$ cat src/rtl/dac_da2_tx.sv
// dac_da2_tx: two-lane SYNC-framed serial transmitter for the Pmod DA2
// (dual DAC121S101). Loads one 12-bit code per lane on a start strobe. It
// shifts both 16-bit words out MSB first on a divided SCLK.
// Optional feature: define DAC_TX_PENDING_EN to add a one-entry pending slot.
// With the slot, a strobe that arrives mid-frame is sent back to back. Without
// the slot, that strobe is dropped and flagged on overrun.
module dac_da2_tx #(
  parameter int unsigned SCLK_DIV = 4
) (
  input  logic        CLOCK,
  input  logic        RESETN,
  input  logic        start,
  input  logic [11:0] sample_a,
  input  logic [11:0] sample_b,
  output logic        busy,
  output logic        done,
  output logic        overrun,
  output logic        dac_sync,
  output logic        dac_sclk,
  output logic        dac_dina,
  output logic        dac_dinb
);

  localparam logic [2:0] ST_IDLE  = 3'd0;
  localparam logic [2:0] ST_SETUP = 3'd1;
  localparam logic [2:0] ST_SHIFT = 3'd2;
  localparam logic [2:0] ST_HOLD  = 3'd3;
  localparam logic [2:0] ST_GAP   = 3'd4;

  localparam logic [7:0] HMAX = 8'(SCLK_DIV);

  logic [2:0]  state_q, state_d;
  logic [7:0]  hcnt_q, hcnt_d;    // clock count inside the current half-period
  logic [5:0]  hp_q, hp_d;        // half-periods elapsed since frame start (0..34)
  logic [15:0] sha_q, sha_d;
  logic [15:0] shb_q, shb_d;
  logic        sync_q, sync_d;
  logic        sclk_q, sclk_d;
  logic        dina_q, dina_d;
  logic        dinb_q, dinb_d;
  logic        busy_q, busy_d;
  logic        done_q, done_d;
  logic        ovr_q, ovr_d;

`ifdef DAC_TX_PENDING_EN
  logic        pvld_q, pvld_d;
  logic [11:0] pa_q, pa_d;
  logic [11:0] pb_q, pb_d;
`endif

  logic        tick;
  logic [5:0]  hp_nx;
  logic        frame_end;
  logic        launch;
  logic [15:0] word_a;
  logic [15:0] word_b;

  assign tick      = (hcnt_q == HMAX);
  assign hp_nx     = hp_q + 6'd1;
  assign frame_end = (state_q == ST_GAP) && tick && (hp_q == 6'd34);

  // Next-state: half-period boundaries drive SCLK, data, SYNC and the FSM.
  // A launch (new E0) overrides everything else.
  always_comb begin
    state_d = state_q;
    hcnt_d  = hcnt_q;
    hp_d    = hp_q;
    sha_d   = sha_q;
    shb_d   = shb_q;
    sync_d  = sync_q;
    sclk_d  = sclk_q;
    dina_d  = dina_q;
    dinb_d  = dinb_q;
    busy_d  = busy_q;
    done_d  = 1'b0;
    ovr_d   = 1'b0;
    launch  = 1'b0;
    word_a  = {4'b0000, sample_a};
    word_b  = {4'b0000, sample_b};
`ifdef DAC_TX_PENDING_EN
    pvld_d  = pvld_q;
    pa_d    = pa_q;
    pb_d    = pb_q;
`endif

    if (state_q != ST_IDLE) begin
      hcnt_d = tick ? 8'd0 : hcnt_q + 8'd1;
      if (tick) begin
        hp_d = hp_nx;
        if (hp_nx <= 6'd31) begin
          if (hp_nx[0]) begin
            // Falling SCLK: the DAC samples here, so data is left alone.
            sclk_d = 1'b0;
            if (hp_nx == 6'd1) state_d = ST_SHIFT;
          end else begin
            // Rising SCLK: advance to the next bit.
            sclk_d = 1'b1;
            dina_d = sha_q[14];
            dinb_d = shb_q[14];
            sha_d  = {sha_q[14:0], 1'b0};
            shb_d  = {shb_q[14:0], 1'b0};
          end
        end else if (hp_nx == 6'd32) begin
          sclk_d  = 1'b1;
          dina_d  = 1'b0;
          dinb_d  = 1'b0;
          state_d = ST_HOLD;
        end else if (hp_nx == 6'd33) begin
          sync_d  = 1'b1;
          state_d = ST_GAP;
        end else if (hp_nx == 6'd35) begin
          state_d = ST_IDLE;
          busy_d  = 1'b0;
          done_d  = 1'b1;
        end
      end
    end

`ifdef DAC_TX_PENDING_EN
    // Slot drains first at GAP exit, so a coincident strobe refills it
    // without counting as an overwrite.
    if (frame_end && pvld_q) begin
      launch = 1'b1;
      word_a = {4'b0000, pa_q};
      word_b = {4'b0000, pb_q};
      pvld_d = 1'b0;
    end
    if (start) begin
      if (state_q == ST_IDLE || (frame_end && !pvld_q)) begin
        // Empty slot at GAP exit: send the strobe straight away, back to back.
        launch = 1'b1;
      end else begin
        pa_d   = sample_a;
        pb_d   = sample_b;
        pvld_d = 1'b1;
        if (pvld_q && !frame_end) ovr_d = 1'b1;
      end
    end
`else
    if (start) begin
      if (state_q == ST_IDLE) launch = 1'b1;
      else                    ovr_d  = 1'b1;
    end
`endif

    if (launch) begin
      state_d = ST_SETUP;
      hcnt_d  = 8'd0;
      hp_d    = 6'd0;
      sha_d   = word_a;
      shb_d   = word_b;
      dina_d  = word_a[15];
      dinb_d  = word_b[15];
      sync_d  = 1'b0;
      sclk_d  = 1'b1;
      busy_d  = 1'b1;
    end
  end

  // State and output registers, synchronous active-low reset.
  always_ff @(posedge CLOCK) begin
    if (!RESETN) begin
      state_q <= ST_IDLE;
      hcnt_q  <= 8'd0;
      hp_q    <= 6'd0;
      sha_q   <= 16'd0;
      shb_q   <= 16'd0;
      sync_q  <= 1'b1;
      sclk_q  <= 1'b1;
      dina_q  <= 1'b0;
      dinb_q  <= 1'b0;
      busy_q  <= 1'b0;
      done_q  <= 1'b0;
      ovr_q   <= 1'b0;
    end else begin
      state_q <= state_d;
      hcnt_q  <= hcnt_d;
      hp_q    <= hp_d;
      sha_q   <= sha_d;
      shb_q   <= shb_d;
      sync_q  <= sync_d;
      sclk_q  <= sclk_d;
      dina_q  <= dina_d;
      dinb_q  <= dinb_d;
      busy_q  <= busy_d;
      done_q  <= done_d;
      ovr_q   <= ovr_d;
    end
  end

`ifdef DAC_TX_PENDING_EN
  // Pending slot registers; reset empties the slot.
  always_ff @(posedge CLOCK) begin
    if (!RESETN) begin
      pvld_q <= 1'b0;
      pa_q   <= 12'd0;
      pb_q   <= 12'd0;
    end else begin
      pvld_q <= pvld_d;
      pa_q   <= pa_d;
      pb_q   <= pb_d;
    end
  end
`endif

  assign busy     = busy_q;
  assign done     = done_q;
  assign overrun  = ovr_q;
  assign dac_sync = sync_q;
  assign dac_sclk = sclk_q;
  assign dac_dina = dina_q;
  assign dac_dinb = dinb_q;

endmodule

$ cat config.mk
export PLATFORM = asap7
export DESIGN_NAME = dac_da2_tx
export DESIGN_NICKNAME = d
export VERILOG_FILES = /design/src/rtl/dac_da2_tx.sv
export SDC_FILE = /design/constraint.sdc
export NUM_CORES = 1
export LEC_CHECK = 0
export BUFFER_PORTS_ARGS = -buffer_cell BUFx3_ASAP7_75t_R
export CAP_MARGIN = 20
export CORE_ASPECT_RATIO = 0.8
export CORE_MARGIN = 1
export CORE_UTILIZATION = 44
export CORNER = TC
export DETAILED_ROUTE_END_ITERATION = 10
export HOLD_SLACK_MARGIN = 8.0
export PLACE_DENSITY_LB_ADDON = 0.3
export SKIP_CTS_REPAIR_TIMING = 1
export SLEW_MARGIN = 25
export SYNTH_ARGS = -nofsm -noshare
export SYNTH_HDL_FRONTEND = slang
export SYNTH_SLANG_ARGS = --single-unit
$ cat constraint.sdc
# times in ps, capacitances in fF
create_clock -name CLOCK -period 800 [get_ports CLOCK]
set_input_delay 160 -clock CLOCK [delete_from_list [all_inputs] [get_ports CLOCK]]
set_output_delay 160 -clock CLOCK [all_outputs]
set_load 2 [all_outputs]
==> results of run 1 <==
-- tightest hold or removal path: stages, from the launching register on --
cell	delay, ps
DFFHQNx1	57
INVx1	10
AO32x1	20
-- worst paths after layout --
| check | start | slack, ps | cells past startpoint | end |
|---|---|---|---|---|
| setup reg to reg | state_q[0]$_SDFFE_PN0P_ | 458 | 5 | dac_dinb$_SDFFE_PP0P_ |
| setup / recovery | state_q[0]$_SDFFE_PN0P_ | 458 | 5 | dac_dinb$_SDFFE_PP0P_ |
| hold reg to reg | sha_q[14]$_SDFFE_PP0P_ | 64 | 2 | dac_dina$_SDFFE_PP0P_ |
| hold / removal | sha_q[14]$_SDFFE_PP0P_ | 64 | 2 | dac_dina$_SDFFE_PP0P_ |
-- sequential cells by signal, summed over array words and instances (netlist names) --
register	flops
sha_q	15
shb_q	15
hcnt_q	8
hp_q	6
state_q	3
busy	1
dac_dina	1
dac_dinb	1
dac_sclk	1
dac_sync	1
done	1
overrun	1
-- metal layers --
layer  track usage  vias up
M7               0        -
M6               0        0
M5         0.01876        0
M4         0.02036       26
M3          0.1047       94
M2          0.1373     1267
M1               -      956
-- cells in the mapped netlist (all sizes together) --
cell type  number
NAND2          58
DFFHQN         54
AO32           25
INV            21
AND3           20
BUF            18
AND2           13
OA21            9
OA211           8
XNOR2           7
AND4            5
NOR2            5
OAI21           5
NAND3           4
AND5            2
OR2             2
OR4             2
OR5             2
XOR2            2
AOI21           1
OR3             1
-- power groups by stage --
stage / registers (mW) / logic (mW) / clock network, mW
after floorplan: 0.0888 / 0.00908 / 0
after CTS: 0.0853 / 0.0126 / 0.0466
after global routing: 0.0855 / 0.0132 / 0.0485
after global placement: 0.0890 / 0.0125 / 0
after detailed placement: 0.0890 / 0.0126 / 0
final: 0.0853 / 0.0125 / 0.0458
-- cell families after synthesis --
logic type	count (synthesis)	share of synthesized area
and+or+nand+nor	114	0.2943
DFF	54	0.4365
AOI/OAI and AO/OA	48	0.1516
buffers and inverters	39	0.07761
xor gates and xnor gates	9	0.04002
-- final cells by class --
| cell class | instances | area (sq um) | area share |
|---|---|---|---|
| Clock inverter | 1 | 0.07290 | 0.001827 |
| Inverter | 21 | 0.9185 | 0.02303 |
| Tap cell | 58 | 1.691 | 0.04240 |
| Multi-Input combinational cell | 171 | 17.53 | 0.4393 |
| Sequential cell | 54 | 15.75 | 0.3947 |
| Clock buffer | 7 | 0.8748 | 0.02193 |
| Timing Repair Buffer | 35 | 3.062 | 0.07675 |
-- per-stage QoR --
| stage | hold slack (ps) | utilization | power, mW | area, sq um | setup slack (ps) |
|---|---|---|---|---|---|
| floorplan | 62.14 | - | 0.09783 | 36.07 | 483.9 |
| global placement | 64.67 | 0.4952 | 0.1014 | 38.94 | 405.6 |
| detailed placement | 66.48 | 0.4952 | 0.1015 | 38.94 | 401.1 |
| CTS | 65.47 | 0.5072 | 0.1445 | 39.89 | 458.0 |
| global route | 66.50 | 0.5072 | 0.1471 | 39.89 | 446.4 |
| finish | 63.89 | 0.5072 | 0.1437 | 39.89 | 458.2 |
==> results.py, run 1 <==
metrics = {
    "status": {
        "status": "finished clean",
    },
    "setup_path": {
        "critPathLaunchType": "register",
        "crit_fanout": 48,
        "cpMaxStageDelayCell": "AND2x2",
        "path_class": "register to register",
        "path_cells": "AND3x1 -> NAND2x1 -> AND2x2 -> AND4x1 -> AO32x1",
        "worst_setup_path_end_kind": "register",
        "arrival_ps": 392,
        "max_stage_delay_ps": 91,
        "critPathTopFamily": "simple AND/OR/NAND/NOR gates",
        "cp_num_buf_inv": 0,
        "cp.required_ps": 850,
    },
    "power_and_ir_drop": {
        "combinationalPowerShare": 0.087,
        "max-vdd-ir-drop_uv": 1275,
        "power.leakage_nw": 36.91,
        "seqPwrFrac": 0.594,
        "pwr_density_cell_mw_per_mm2": 3602,
        "switching_power_mw": 0.03333,
        "p_int_mw": 0.1103,
        "p_sw_frac": 0.2319,
        "p_clk_frac": 0.319,
    },
    "timing": {
        "fin_worst_skew_ps": 7.304,
        "max_freq_mhz": 2926,
        "rsz0062_at_grt": "false",
        "worst_pin_slew_ps": 158.5,
        "hold_viol_final": 0,
        "finalMaxSlewViolations": 0,
        "setup_total_negative_slack_ps": 0,
        "fin_crit_ps": 341.8,
        "timing.slew.headroom": 0.5046,
        "period_share": 0.4273,
        "setup_violations": 0,
    },
    "floorplanning": {
        "ioPinCount": 34,
        "row_count": 29,
        "dieArea_sq_um": 122.4,
        "die_h_um": 10.10,
        "initial_utilization": 0.4587,
        "coreArea_sq_um": 78.64,
        "die_x_um": 12.12,
    },
    "clock_network": {
        "clock_sinks": 54,
        "htree_levels": 2,
        "cts_tree": "built",
        "clk_pin_slew_ps": 50,
        "cts_made_buffers": 5,
        "insertion_delay_ps": 59,
        "cts_root_buf": "BUFx2",
        "clk_path_buf_depth": 2,
    },
    "yosys": {
        "netlist_instances": 264,
        "synth_area_leader_cell": "DFFHQNx1",
        "synth_top_area_frac": 0.4365,
        "synth_cell_types": 25,
        "yosysWarnings": 1,
        "synth_area_leaders": "DFFHQNx1 44%, NAND2x1 14%, AO32x1 8.1%",
        "yosysSeqAreaShare": 0.4365,
        "syn_avg_cell_area_sq_um": 0.1366,
        "syn_nets": 291,
        "syn-cell-area_sq_um": 36.07,
        "ys_ff_latch": 54,
    },
    "drt": {
        "drc": 0,
        "drtIter0Drc": 70,
        "wl_m4_um": 36,
        "wl_m3_um": 259,
        "top_layer": "M5",
        "viasPerCell": 6.752,
        "antenna_left": 0,
        "wl_per_cell_um": 1.657,
        "dr_total_vias": 2343,
        "routed_wl_um": 575,
        "first_pass_iters": 2,
        "wirelength_m2_um": 259,
    },
    "job": {
        "drv_cap": 0,
    },
    "final_layout": {
        "drive_gt1_frac": 0.2941,
        "final_cell_mix": "58 x NAND2x1, 54 x DFFHQNx1, 35 x BUFx3",
        "syn_to_final_growth_pct": 10.59,
        "fillers": 431,
        "nets": 315,
        "antennaDiodeCount": 0,
        "final_common_cell": "NAND2x1",
        "final_cells": 347,
    },
    "grt": {
        "grt_pass1_wl_um": 934,
        "grt_pass1_vias": 2202,
        "grt_overflow_total": 0,
        "grt_usage": 0.05747,
        "grt_max_degree": 49,
    },
    "placement": {
        "port_buffers": 33,
        "place_inst": 339,
        "hpwl_um": 389.6,
        "gp_congestion": 0.5035,
    },
    "min_path": {
        "hold_path_class": "register to register",
    },
}
(Power assumes the default switching activity.)
==> inputs of run 2 (changes only) <==
- ABC_AREA: unset -> 1
- clock period: 800 -> 340 ps (I/O delays scaled with it)
==> results.py, run 2 <==
metrics = {
    "clock_network": {
        "clk_pin_slew_ps": 30,
        "clock_sinks": 54,
        "htree_levels": 2,
        "cts_tree": "built",
        "insertion_delay_ps": 58,
        "clk_path_buf_depth": 2,
        "cts_made_buffers": 5,
        "cts_root_buf": "BUFx4",
    },
    "yosys": {
        "netlist_instances": 360,
        "synth_ff_type": "DFFHQNx1",
        "synth_async_sr_flop_share": 0,
        "synth_cell_types": 24,
        "syn-cell-area_sq_um": 43.39,
        "syn_nets": 387,
        "synth_area_leaders": "DFFHQNx1 36%, NAND2x1 12%, AOI21x1 11%",
        "ys_ff_latch": 54,
        "syn_avg_cell_area_sq_um": 0.1205,
        "synth_most_common_cell": "NAND2x1",
        "yosysWarnings": 1,
        "synth_area_leader_cell": "DFFHQNx1",
        "synth_top_area_frac": 0.3629,
        "synth_commonest_cells": "60 x NAND2x1, 54 x DFFHQNx1, 46 x INVx1",
        "yosysSeqAreaShare": 0.3629,
    },
    "setup_path": {
        "timing.reg2reg.setup_slack_ps": 31,
        "crit_fanout": 13,
        "arrival_ps": 357,
        "crit_path_end": "sha_q[3]$_SDFFE_PN0P_",
        "reg2reg_depth": 7,
        "r2r-end": "sha_q[3]$_SDFFE_PN0P_",
        "critPathLaunchType": "register",
        "path_cells": "AND3x2 -> NAND2x1 -> INVx1 -> AOI21x1 -> BUFx3 -> AO21x1 -> NOR2x1",
        "cpMaxStageDelayCell": "DFFHQNx1",
        "max_stage_delay_ps": 59,
        "r2r_start": "state_q[1]$_SDFFE_PP0P_",
        "crit_start": "state_q[1]$_SDFFE_PP0P_",
        "path_class": "register to register",
        "worst_setup_path_end_kind": "register",
        "cp.required_ps": 387,
    },
    "final_layout": {
        "final_cell_mix": "60 x NAND2x1, 54 x DFFHQNx1, 46 x INVx1",
        "antennaDiodeCount": 0,
        "final_common_cell": "NAND2x1",
        "largest_registers": "sha_q x15, shb_q x15, hcnt_q x8",
        "syn_to_final_growth_pct": 12.16,
        "drive_gt1_frac": 0.1888,
        "nets": 418,
        "fillers": 501,
    },
    "timing": {
        "period_share": 0.9096,
        "fin_crit_ps": 309.3,
        "timing.slew.headroom": 0.5981,
        "max_freq_mhz": 3233,
        "fin_worst_skew_ps": 3.463,
        "worst_pin_slew_ps": 128.6,
        "rsz0062_at_grt": "false",
        "setup_violations": 0,
        "finalMaxSlewViolations": 0,
        "holdWs_ps": 23.33,
        "hold_viol_final": 0,
        "setup_total_negative_slack_ps": 0,
    },
    "placement": {
        "hpwl_um": 536.4,
        "port_buffers": 33,
        "gp_congestion": 0.5181,
    },
    "grt": {
        "grt_usage": 0.06360,
        "grt_pass1_vias": 2773,
        "grt_pass1_wl_um": 1212,
        "grt_overflow_total": 0,
        "grt_max_degree": 21,
    },
    "drt": {
        "antenna_left": 0,
        "dr_total_vias": 2886,
        "wl_per_cell_um": 1.557,
        "wirelength_m2_um": 323,
        "wl_m3_um": 324,
        "wl_m4_um": 42,
        "routed_wl_um": 710,
        "first_pass_iters": 2,
        "drc": 0,
        "drtIter0Drc": 55,
        "viasPerCell": 6.329,
    },
    "job": {
        "drv_cap": 0,
    },
    "floorplanning": {
        "dieArea_sq_um": 142.6,
        "coreArea_sq_um": 95.64,
        "row_count": 32,
        "ioPinCount": 34,
        "die_h_um": 10.88,
        "initial_utilization": 0.4537,
        "die_x_um": 13.10,
    },
    "status": {
        "status": "finished clean",
    },
    "power_and_ir_drop": {
        "pwr_density_cell_mw_per_mm2": 8078,
        "power.leakage_nw": 42.77,
        "max-vdd-ir-drop_uv": 4056,
    },
    "min_path": {
        "hold_path_class": "input pin to register",
    },
}
==> run 2: kinds of logic (layout without fill, tap and decap cells) <==
family          Yosys count  in the layout  share of synthesized area
compound gates           94             94                     0.2308
xor+xnor                  6              6                    0.02218
buf+inv                  70            102                    0.09207
flops                    54             54                     0.3629
simple gates            136            136                     0.2920
==> run 2: layer usage <==
layer	track usage	part of all wire
M7	0	0
M6	0	0
M5	0.01481	0.027
M4	0.01801	0.059
M3	0.1187	0.46
M2	0.1598	0.45
==> run 2: where the power goes <==
part,switching (mW),internal (mW)
Clock,0.0606,0.0737
Combinational,0.0353,0.0256
Sequential,0.00284,0.195
==> run 2: worst min-delay path by stage <==
stage	depth (start not counted)	start	to
after floorplan	1	sha_q[11]$_SDFFE_PN0P_	sha_q[11]$_SDFFE_PN0P_
after global placement	1	sha_q[11]$_SDFFE_PN0P_	sha_q[11]$_SDFFE_PN0P_
after detailed placement	1	sha_q[11]$_SDFFE_PN0P_	sha_q[11]$_SDFFE_PN0P_
after CTS	2	RESETN	dac_sync$_SDFFE_PN1P_
after global routing	2	RESETN	dac_sync$_SDFFE_PN1P_
final	2	RESETN	dac_sync$_SDFFE_PN1P_
==> run 2: layout make-up <==
type	count	area, sq um	share of cell area
Multi-Input combinational cell	236	23.65	0.4859
Tap cell	64	1.866	0.03835
Timing Repair Buffer	45	3.937	0.08089
Inverter	49	2.202	0.04524
Sequential cell	54	15.75	0.3235
Clock buffer	8	1.268	0.02606
==> run 2: through the flow <==
stage	power, mW	setup slack (ps)	util	std cells	area, sq um
finish	0.3931	30.73	0.5088	456	48.67
detailed placement	0.2670	25.76	0.4956	448	47.40
global placement	0.2665	36.02	0.4956	448	47.40
CTS	0.3948	29.77	0.5088	456	48.67
global route	0.4029	15.70	0.5088	456	48.67
floorplan	0.2559	55.64	-	360	43.39
==> run 2: critical path: cells and delay by family, from the launching register on <==
kind	cells	cell delay (ps)
buf+inv	2	66
compound gates	2	55
simple gates	3	110
flops	1	59
